`src/rtl/shift_seq.sv`:
```
// shift_seq: iterative EX-stage shifter, at most STEP bits per cycle, with stall and ready/start handshake.
module shift_seq #(
    parameter int STEP = 4
) (
    input  logic        clk,
    input  logic        rst,
    input  logic        start,
    input  logic        annul,
    input  logic [1:0]  op,
    input  logic [31:0] data_in,
    input  logic [4:0]  shamt,
    output logic        stallreq,
    output logic        busy,
    output logic        ready,
    output logic [31:0] result
);
    localparam logic [5:0] LSTEP = 6'(STEP);

    typedef enum logic [1:0] {IDLE, SHIFT, DONE} state_t;

    state_t      r_state, w_next;
    logic [31:0] r_work, r_result, w_shifted;
    logic [5:0]  r_rem, w_k, w_rem_nxt;
    logic [1:0]  r_op;
    logic        w_accept, w_pass;

    assign w_k       = (r_rem > LSTEP) ? LSTEP : r_rem;
    assign w_rem_nxt = r_rem - w_k;
    assign w_pass    = (shamt == 5'd0) || (op == 2'b10);
    assign w_shifted = (r_op == 2'b00) ? r_work << w_k :
                       (r_op == 2'b01) ? r_work >> w_k :
                       32'($signed(r_work) >>> w_k);

    assign busy     = r_state == SHIFT;
    assign ready    = r_state == DONE;
    assign stallreq = (r_state == IDLE && start && !annul) || r_state == SHIFT;
    assign result   = r_result;

    always_comb begin
        w_next   = r_state;
        w_accept = 1'b0;
        if (annul) begin
            w_next = IDLE;
        end else begin
            case (r_state)
                IDLE: begin
                    w_accept = start;
                    w_next   = !start ? IDLE : (w_pass ? DONE : SHIFT);
                end
                SHIFT:   w_next = (w_rem_nxt == 6'd0) ? DONE : SHIFT;
                DONE:    w_next = start ? DONE : IDLE;
                default: w_next = IDLE;
            endcase
        end
    end

    always_ff @(posedge clk or negedge rst) begin
        if (!rst) r_state <= IDLE;
        else      r_state <= w_next;
    end

    // result only moves on entry to DONE, so neither annul nor reset exposes a partial value
    always_ff @(posedge clk or negedge rst) begin
        if (!rst) begin
            r_work   <= '0;
            r_rem    <= '0;
            r_op     <= '0;
            r_result <= '0;
        end else if (annul) begin
            r_rem <= '0;
        end else if (w_accept) begin
            r_work <= data_in;
            r_op   <= op;
            r_rem  <= w_pass ? 6'd0 : {1'b0, shamt};
            if (w_pass) r_result <= data_in;
        end else if (r_state == SHIFT) begin
            r_work <= w_shifted;
            r_rem  <= w_rem_nxt;
            if (w_rem_nxt == 6'd0) r_result <= w_shifted;
        end
    end
endmodule

```
`config.mk`:
```
export PLATFORM = asap7
export DESIGN_NAME = shift_seq
export DESIGN_NICKNAME = d
export VERILOG_FILES = /design/src/rtl/shift_seq.sv
export SDC_FILE = /design/constraint.sdc
export NUM_CORES = 1
export LEC_CHECK = 0
export BUFFER_PORTS_ARGS = -buffer_cell BUFx2_ASAP7_75t_R
export CAP_MARGIN = 20
export CORE_MARGIN = 1
export CORE_UTILIZATION = 25
export CORNER = TC
export DETAILED_ROUTE_END_ITERATION = 6
export HOLD_SLACK_MARGIN = 12.0
export PLACE_DENSITY = 0.42
export REMOVE_ABC_BUFFERS = 1
export SLEW_MARGIN = 20
export SYNTH_ARGS = -nofsm -noshare
export SYNTH_HDL_FRONTEND = slang
export SYNTH_SLANG_ARGS = --single-unit
```
`constraint.sdc`:
```
# times in ps, capacitances in fF
create_clock -name clk -period 319 [get_ports clk]
set_input_delay 15.95 -clock clk [delete_from_list [all_inputs] [get_ports clk]]
set_output_delay 15.95 -clock clk [all_outputs]
set_load 5 [all_outputs]
```
==> run_results.csv, run 1 <==
group,metric,value,unit
outcome,outcome,"finished with violations",
outcome,violations,"setup timing",
cts,htreeDepth,3,
drt,detailedRoute.firstPassIterationCount,4,
sta,timing.final.crit_period,327,ps
logic_synthesis,synth_seq_cells,74,
critical_path,critical_path.slowest_cell,"DFFASRHQNx1",
logic_synthesis,synth_compound_area_frac,0.404,
critical_path,timing.critical_path.from,"r_rem[2]$_DFFE_PN0P_",
cts,count_of_clock_tree_sinks,74,
critical_path,critical-path-max-stage-delay,71,ps
critical_path,r2r_start,"r_rem[2]$_DFFE_PN0P_",
place,gp_congestion,0.575,
logic_synthesis,post_synthesis_cell_count,764,
cts,worst_setup_hold_path_clk_slew,29,ps
critical_path,critical_path.endpoint_type,"register",
logic_synthesis,yosys_warnings,1,
cts,clkLatencyLatePin,70,ps
critical_path,r2r_slack,-8,ps
final_layout,share_of_cells_above_drive_strength_1,0.500,
grt,wire_length_of_the_first_global_routing_pass,4610,um
critical_path,required_time_of_the_worst_setup_path,367,ps
worst_hold_path,holdCritStartpoint,"data_in[9]",
drt,wl_per_cell,2.48,um
drt,detail_route.vias_per_cell,7.28,
drt,drt_wl_total,3040,um
grt,pin_count_of_the_biggest_net_entering_global_routing,39,
grt,grt_ovf,0,
logic_synthesis,mappedNetlistArea,94.4,um2
drt,postRouteAntennaNets,0,
die,core_area,372,um2
sta,final_min_period_over_clock_period,1.03,
final_layout,final_common_cell,"BUFx2",
logic_synthesis,post_synth_fa_ha_maj_area_fraction,0,
logic_synthesis,post_synth_main_area_contributors,"DFFASRHQNx1, OA21x2, AO21x1, NAND2x1, OA211x2",
cts,tritoncts_clock_tree,"done",
cts,clk_path_buf_depth,2,
critical_path,critPathTopFamily,"simple AND/OR/NAND/NOR gates",
job,max-cap-violations,0,
critical_path,timing.rr.end,"result[19]$_DFFE_PN0P_",
sta,tightest_slew,182,ps
sta,worst_rel_slew_slack,0.430,
sta,highest_attainable_clock_frequency,3.06,GHz
critical_path,worst-path-max-fanout,8,
critical_path,critical_path_class,"reg -> reg",
logic_synthesis,yosysSeqAreaShare,0.297,
power,cellPowerDensity,14800,nW/um2
logic_synthesis,synth_simple_gate_area_share,0.203,
sta,final_hold_viol_count,0,
die,fp.dieH,21.4,um
critical_path,worstPathArrival,375,ps
sta,final_setup_violation_count,44,
logic_synthesis,synth_largest_type_area_fraction,0.297,
die,core.rowCount,71,
logic_synthesis,synth_area_per_cell,0.124,um2
grt,grt_pass1_vias,8069,
grt,groute.usage.overall,0.0807,
final_layout,syn2layout_area_growth,34.4,%
final_layout,mostFrequentLayoutCells,"BUFx2, OA21x2, BUFx3",
sta,slew_viol_final,0,
sta,totalNegativeSetupSlack,-167,ps
sta,fin_skew,6.27,ps
place,preCtsSetupSlack,-12.6,ps
worst_hold_path,min_delay_path_depth,4,
logic_synthesis,synth.lib_cells_used.distinct,39,
critical_path,worstPathCellList,"AND4x2 -> BUFx6f -> BUFx12f -> OA211x2 -> AO221x1 -> AOI21x1 -> OR3x1 -> AOI22x1",
cts,cts_inserted_buffers,9,
final_layout,layout.nets,1123,
die,die_area,459,um2
logic_synthesis,yosys.area_share.xor_xnor,0,
power,power.ir.vdd_worst,2.67,mV
critical_path,timing.critical_path.buf_inv,2,
final_layout,filler_cells,1945,
logic_synthesis,synth_top_area_cell,"DFFASRHQNx1",
worst_hold_path,timing.hold.worst.class,"in -> reg",
place,portBuffers,77,
sta,final.setup.worst_slack,-8.26,ps
sta,rsz0062_at_grt,"true",
power,leakagePower,109,nW
final_layout,antenna-diode-count,0,
cts,cts-root-buf,"BUFx4",
critical_path,r2r.worst_path.cells,8,
drt,drtIter0Drc,148,
drt,vias,8928,
drt,drc_errors_left,0,
die,die_x,21.4,um
logic_synthesis,largest_family_of_logic_cells_by_synthesized_area,"compound AO/OA/AOI/OAI gates",
die,initial_core_util,0.254,
worst_hold_path,worst_hold_path.endpoint,"result[9]$_DFFE_PN0P_",
die,ioPinCount,78,
place,dpl.hpwl,2170,um
critical_path,worst_setup_start_kind,"register",
[cell usage after synthesis (all sizes together)]
cell type  count
AND2          33
AND3          21
AND4          12
AND5           1
AO21          76
AO211          1
AO22           9
AO221         20
AO31           4
AO32          10
AOI21         27
AOI211         2
AOI22         16
AOI221         2
BUF           71
DFFASRHQN     74
INV           79
NAND2         52
NAND3          1
NOR2          25
NOR3           1
OA21          89
OA211         37
OA22          10
OA221          2
OA222          1
OA33           1
OAI21         16
OAI22          9
OR2           13
OR3           15
OR4           25
OR5            8
TIEHI          1
[sequential cells by signal, summed over array words and instances (netlist names)]
register / flops
r_op: 2
r_state: 2
r_work: 32
r_rem: 6
result: 32
[metrics by stage]
stage / hold slack [ps] / cells / utilization / power (mW) / cell area, um2
after detailed placement: 42.7 / 1079 / 0.301 / 1.61 / 112
after global placement: 42.5 / 1079 / 0.301 / 1.61 / 112
final: 16.1 / 1227 / 0.341 / 1.87 / 127
after global routing: 12.0 / 1227 / 0.341 / 1.95 / 127
after floorplan: -5.21 / 766 / - / 1.33 / 92.0
after CTS: 12.0 / 1214 / 0.335 / 1.86 / 125
[cell type report]
cell class,instances,area [um2],share of cell area
clock inverters,3,0.219,0.00172
flip-flops and latches,74,28.1,0.221
tie cells,74,3.24,0.0255
repair buffers,302,27.2,0.215
multi-input cells,540,58.7,0.463
well taps,142,4.14,0.0326
clock buffers,13,1.68,0.0132
inverters,79,3.54,0.0279
[power breakdown]
| part | switching (mW) | internal (mW) | total [mW] | leakage [nW] |
|---|---|---|---|---|
| logic | 0.554 | 0.573 | 1.13 | 93.2 |
| clock network | 0.105 | 0.101 | 0.207 | 2.40 |
| registers | 0.123 | 0.413 | 0.537 | 13.4 |
| total | 0.783 | 1.09 | 1.87 | 109 |
[worst reg2reg max path, delay by kind of cell, from the launching register on]
family	cells	stage delay (ps)
simple gates	2	94
compound gates	4	88
flops	1	71
buf+inv	2	52
[cells by family (layout without fill, tap and decap cells)]
logic type	after synthesis	count (layout)
AOI/OAI and AO/OA	332	332
other	1	74
and+or+nand+nor	207	208
buffers and inverters	150	397
DFF	74	74
[routing by layer]
layer,wire length [um],track usage,vias to the layer above
M7,0,0,-
M6,0,0,0
M5,49,0.0163,0
M4,191,0.0153,49
M3,1440,0.155,443
M2,1360,0.206,5099
M1,-,-,3337
[timing repair]
item	4_1_cts	5_1_grt
gates resized for setup	41	29
endpoints found under the hold margin	148	6
endpoints found under the setup margin	65	64
cloned	4	1
setup buffers	24	6
pin swaps	10	34
hold buffers	92	6
[worst max-delay path by stage]
stage	to	cells after the start
floorplan	result[3]$_DFFE_PN0P_	6
global placement	result[3]$_DFFE_PN0P_	7
detailed placement	result[3]$_DFFE_PN0P_	7
CTS	r_work[19]$_DFFE_PN0P_	8
global route	r_work[3]$_DFFE_PN0P_	7
finish	result[19]$_DFFE_PN0P_	8
Power figures use the tool's default switching activity.
==> inputs of run 2 (changes only) <==
Settings changed: CORE_UTILIZATION 25 to 55, PLACE_DENSITY 0.42 to 0.78, SKIP_CTS_REPAIR_TIMING from default to 1.
==> run 2 against run 1 <==
The flow still finishes with violations (setup timing). Final cell count fell by 6.6%. Non-clock buffer count down 35. Sequential cell count unchanged. Sequential share of layout area grew 1.0 points. Wire length fell by 16%. Via count grew 0.85%. Register-to-register slack improved by 2 ps. Sequential power about the same. Hold slack got worse by 2.1 ps. Critical path type unchanged.
==> run_results.csv, run 2 (same netlist as run 1, synthesis figures left out) <==
group,metric,value,unit
cts,clkLatencyLatePin,67,ps
drt,drt_wl_total,2560,um
place,portBuffers,77,
cts,count_of_clock_tree_sinks,74,
final_layout,final_common_cell,"BUFx2",
grt,pin_count_of_the_biggest_net_entering_global_routing,40,
grt,grt_ovf,0,
sta,slew_viol_final,0,
worst_hold_path,worst_hold_path.endpoint,"r_state[1]$_DFF_PN0_",
sta,final_hold_viol_count,0,
sta,worst_rel_slew_slack,0.474,
critical_path,r2r_slack,-7,ps
drt,wl_per_cell,2.24,um
grt,grt_pass1_vias,7667,
final_layout,layout.nets,1088,
worst_hold_path,timing.hold.worst.class,"in -> reg",
cts,clk_path_buf_depth,2,
sta,timing.final.crit_period,326,ps
critical_path,critical_path.endpoint_type,"register",
sta,fin_skew,4.97,ps
power,leakagePower,102,nW
grt,groute.layer.m2.usage,0.305,
place,dpl.hpwl,1830,um
drt,routed_length_on_m4,336,um
sta,final_setup_violation_count,26,
worst_hold_path,min_delay_path_depth,5,
drt,route.m3.wl,1280,um
power,power.ir.vdd_worst,4.34,mV
critical_path,worst-path-max-fanout,7,
die,core.rowCount,48,
worst_hold_path,holdCritStartpoint,"start",
grt,grt_util_m3,0.265,
job,max-cap-violations,0,
drt,drc_errors_left,0,
place,gp_congestion,0.630,
die,fp.dieH,15.1,um
cts,cts-root-buf,"BUFx4",
sta,final.setup.worst_slack,-6.63,ps
drt,postRouteAntennaNets,0,
critical_path,required_time_of_the_worst_setup_path,365,ps
critical_path,worst_setup_start_kind,"register",
grt,busiest_grt_layer,"M2",
sta,final_min_period_over_clock_period,1.02,
grt,wire_length_of_the_first_global_routing_pass,3870,um
cts,tritoncts_clock_tree,"done",
die,die_x,15.1,um
sta,highest_attainable_clock_frequency,3.07,GHz
drt,detailedRoute.firstPassIterationCount,4,
sta,tightest_slew,168,ps
critical_path,worstPathArrival,372,ps
final_layout,share_of_cells_above_drive_strength_1,0.469,
final_layout,postLayoutCoreUtil,0.716,
die,die_area,228,um2
critical_path,r2r.worst_path.cells,8,
drt,detail_route.wirelength.m2,872,um
sta,rsz0062_at_grt,"true",
critical_path,timing.rr.end,"r_work[3]$_DFFE_PN0P_",
sta,totalNegativeSetupSlack,-66.1,ps
die,core_area,169,um2
drt,drtIter0Drc,268,
drt,detail_route.vias_per_cell,7.86,
cts,cts_inserted_buffers,9,
cts,htreeDepth,3,
die,initial_core_util,0.557,
critical_path,critical_path_class,"reg -> reg",
grt,m4_usage,0.0372,
cts,worst_setup_hold_path_clk_slew,24,ps
final_layout,mostFrequentLayoutCells,"BUFx2, OA21x2, INVx1",
critical_path,r2r_start,"r_rem[3]$_DFFE_PN0P_",
final_layout,antenna-diode-count,0,
drt,vias,9004,
grt,groute.usage.overall,0.131,
final_layout,syn2layout_area_growth,28.4,%
power,cellPowerDensity,15200,nW/um2
outcome,violations,"setup timing",
outcome,outcome,"finished with violations",
die,ioPinCount,78,
## run 2: cell count changes in the layout (fill, tap and decap cells not counted), sizes merged
cell	delta
BUF	-34
INV	-1
## run 2: layer usage
layer / up-vias / part of all wire
M1: 3267 / -
M2: 4810 / 0.34
M3: 820 / 0.50
M4: 105 / 0.13
M5: 2 / 0.030
M6: 0 / 0
M7: - / 0
## run 2: critical path, stage by stage, from the launching register on
cell and delay [ps]:
DFFASRHQNx1 67, AND4x2 58, BUFx6f 31, BUFx6f 19, AOI21x1 10, OA21x2 27
OA33x2 34, OA211x2 41, OAI22x1 17
## run 2: how the worst max path moves through the flow
stage | startpoint | end | cells past startpoint
2_1_floorplan | r_rem[2]$_DFFE_PN0P_ | result[3]$_DFFE_PN0P_ | 6
3_3_place_gp | r_rem[4]$_DFFE_PN0P_ | result[16]$_DFFE_PN0P_ | 8
3_5_place_dp | r_rem[2]$_DFFE_PN0P_ | result[29]$_DFFE_PN0P_ | 9
4_1_cts | r_rem[3]$_DFFE_PN0P_ | r_work[10]$_DFFE_PN0P_ | 8
5_1_grt | r_rem[2]$_DFFE_PN0P_ | result[23]$_DFFE_PN0P_ | 9
6_report | r_rem[3]$_DFFE_PN0P_ | r_work[3]$_DFFE_PN0P_ | 8
## run 2: per-stage QoR
| step | setup WS [ps] | instances | total power, mW | hold slack, ps | instance area [um2] |
|---|---|---|---|---|---|
| floorplan | -254 | 766 | 1.33 | -5.21 | 92.0 |
| global placement | 0.338 | 1026 | 1.56 | 41.4 | 110 |
| detailed placement | -6.52 | 1026 | 1.57 | 43.2 | 110 |
| CTS | -8.10 | 1042 | 1.79 | -30.7 | 112 |
| global route | -11.3 | 1146 | 1.89 | 13.1 | 121 |
| finish | -6.63 | 1146 | 1.84 | 14.0 | 121 |
## run 2: final cells by class
type                    instances  area, um2
inverters                      79       3.48
flip-flops and latches         74       28.1
clock buffers                  14       1.91
tie cells                      74       3.24
multi-input cells             540       57.9
repair buffers                267       23.6
fillers                       865       48.1
well taps                      96       2.80
clock inverters                 2      0.146
## run 2: report_power, final
part | switching (mW) | internal (mW) | total [mW] | leakage, nW
sequential | 0.125 | 0.413 | 0.539 | 13.4
combinational | 0.540 | 0.544 | 1.08 | 85.6
clock | 0.100 | 0.116 | 0.216 | 2.69
==> inputs of run 3 (changes only) <==
Settings changed: CORE_ASPECT_RATIO from default to 0.6.
==> run 3 against run 2 <==
The run still ends with setup timing unresolved. Wire length increased by 4.9%. Cell area decreased by 0.14%. Register-to-register slack got worse by 6 ps. Utilization increased by 0.34 points. Global-route usage increased by 0.14 points. First-iteration DRC count increased by 24%. Clock skew decreased by 0.79 ps. Via count increased by 2.4%. Largest cell class unchanged.
==> run_results.csv, run 3 (same netlist as run 1, synthesis figures left out) <==
group,metric,value,unit
outcome,outcome,"finished with violations",
outcome,violations,"setup timing",
die,initial_core_util,0.561,
die,core_area,168,um2
grt,grt_ovf,0,
cts,htreeDepth,3,
sta,timing.hold.ws,14.2,ps
cts,clk_path_buf_depth,2,
sta,slew_viol_final,0,
cts,worst_setup_hold_path_clk_slew,23,ps
die,die_area,230,um2
power,cellPowerDensity,15300,nW/um2
critical_path,critPathTopFamily,"compound AO/OA/AOI/OAI gates",
sta,final_min_period_over_clock_period,1.04,
final_layout,syn2layout_area_growth,28.3,%
critical_path,required_time_of_the_worst_setup_path,369,ps
final_layout,antenna-diode-count,0,
place,gp_congestion,0.634,
die,die_x,18.9,um
sta,tightest_slew,160,ps
final_layout,ff_latch_area,28.1,um2
die,fp.dieH,12.1,um
final_layout,filler_cells,822,
grt,grt_pass1_vias,7544,
sta,rsz0062_at_grt,"true",
sta,final.setup.worst_slack,-12.8,ps
drt,drt_wl_total,2690,um
critical_path,worst-path-max-fanout,22,
drt,drc_errors_left,0,
drt,vias,9216,
critical_path,critical_path.endpoint_type,"register",
die,ioPinCount,78,
drt,drtIter0Drc,333,
critical_path,critical_path.slowest_cell,"DFFASRHQNx1",
cts,tritoncts_clock_tree,"done",
job,max-cap-violations,0,
grt,groute.usage.overall,0.132,
cts,count_of_clock_tree_sinks,74,
drt,wl_per_cell,2.39,um
critical_path,worstPathArrival,382,ps
critical_path,worst_setup_start_kind,"register",
drt,detailedRoute.firstPassIterationCount,4,
sta,final_setup_violation_count,21,
cts,cts-root-buf,"BUFx4",
final_layout,mostFrequentLayoutCells,"BUFx2, OA21x2, INVx1",
critical_path,critical_path_class,"reg -> reg",
sta,fin_skew,4.18,ps
worst_hold_path,timing.hold.worst.class,"in -> reg",
sta,highest_attainable_clock_frequency,3.01,GHz
cts,clkLatencyLatePin,66,ps
final_layout,final_common_cell,"BUFx2",
sta,worst_rel_slew_slack,0.501,
grt,pin_count_of_the_biggest_net_entering_global_routing,75,
final_layout,post-route-cell-area,121,um2
place,placed_cell_area,108,um2
final_layout,share_of_cells_above_drive_strength_1,0.471,
sta,timing.final.crit_period,332,ps
grt,wire_length_of_the_first_global_routing_pass,3930,um
drt,postRouteAntennaNets,0,
cts,cts_inserted_buffers,9,
final_layout,multi_input_area,58.2,um2
sta,totalNegativeSetupSlack,-79.6,ps
drt,detail_route.vias_per_cell,8.18,
final_layout,layout.nets,1091,
power,leakagePower,103,nW
place,portBuffers,77,
power,power.ir.vdd_worst,4.00,mV
critical_path,timing.critical_path.buf_inv,1,
die,core.rowCount,37,
sta,final_hold_viol_count,0,
critical_path,worstPathCellList,"BUFx6f -> OR4x1 -> OA221x2 -> AO32x1 -> OAI21x1 -> OA21x2",
critical_path,critical-path-max-stage-delay,83,ps
place,dpl.hpwl,1860,um
## run 3: cell types whose count changed in the layout (fill, tap and decap cells not counted), moves of 2 or more
cell	change
AO21x1	-2
AO21x2	+2
BUFx12f	+5
BUFx3	+13
BUFx4f	-2
BUFx6f	-14
INVx3	-2
NAND2x2	+2
## run 3: per-layer routing
layer  vias to the layer above  routed length [um]  GRT usage
M3                        1062                1210      0.240
M7                           -                   0          0
M6                           0                   0          0
M5                           0                  52     0.0196
M2                        4795                 945      0.342
M4                          89                 485     0.0484
M1                        3270                   -          -
## run 3: area by class of cell
| type | instances | area share |
|---|---|---|
| inverters | 79 | 0.0289 |
| multi-input cells | 540 | 0.481 |
| clock buffers | 15 | 0.0161 |
| repair buffers | 270 | 0.198 |
| well taps | 74 | 0.0178 |
| flip-flops and latches | 74 | 0.232 |
| tie cells | 74 | 0.0267 |
## run 3: report_power, final
group | switching [mW] | internal, mW
clock network | 0.0977 | 0.114
registers | 0.127 | 0.413
logic | 0.547 | 0.548
total | 0.771 | 1.07
## run 3: worst register-to-register path, stage by stage, from the launching register on
cell         delay, ps
DFFASRHQNx1         83
BUFx6f              37
OR4x1               73
OA221x2             49
AO32x1              33
OAI21x1             16
OA21x2              26
## run 3: through the flow
step | power [mW] | utilization | worst slack [ps] | std cells
6_report | 1.85 | 0.719 | -12.8 | 1126
5_1_grt | 1.90 | 0.719 | -11.6 | 1126
4_1_cts | 1.78 | 0.652 | -9.63 | 1006
3_5_place_dp | 1.57 | 0.640 | -7.40 | 991
3_3_place_gp | 1.56 | 0.640 | -1.22 | 991
2_1_floorplan | 1.33 | - | -254 | 766
## run 3: path summary, 6_finish.rpt
kind                                        from                     end  slack, ps  cells after the start
setup / recovery            r_rem[1]$_DFFE_PN0P_  r_work[22]$_DFFE_PN0P_        -13                      6
hold / removal                             start    r_state[1]$_DFF_PN0_         14                      5
setup reg to reg            r_rem[1]$_DFFE_PN0P_  r_work[22]$_DFFE_PN0P_        -13                      6
hold reg to reg            result[1]$_DFFE_PN0P_   result[1]$_DFFE_PN0P_         56                      1
max in group asynchronous                    rst   result[8]$_DFFE_PN0P_        197                      7
min in group asynchronous                    rst  result[19]$_DFFE_PN0P_         24                      6
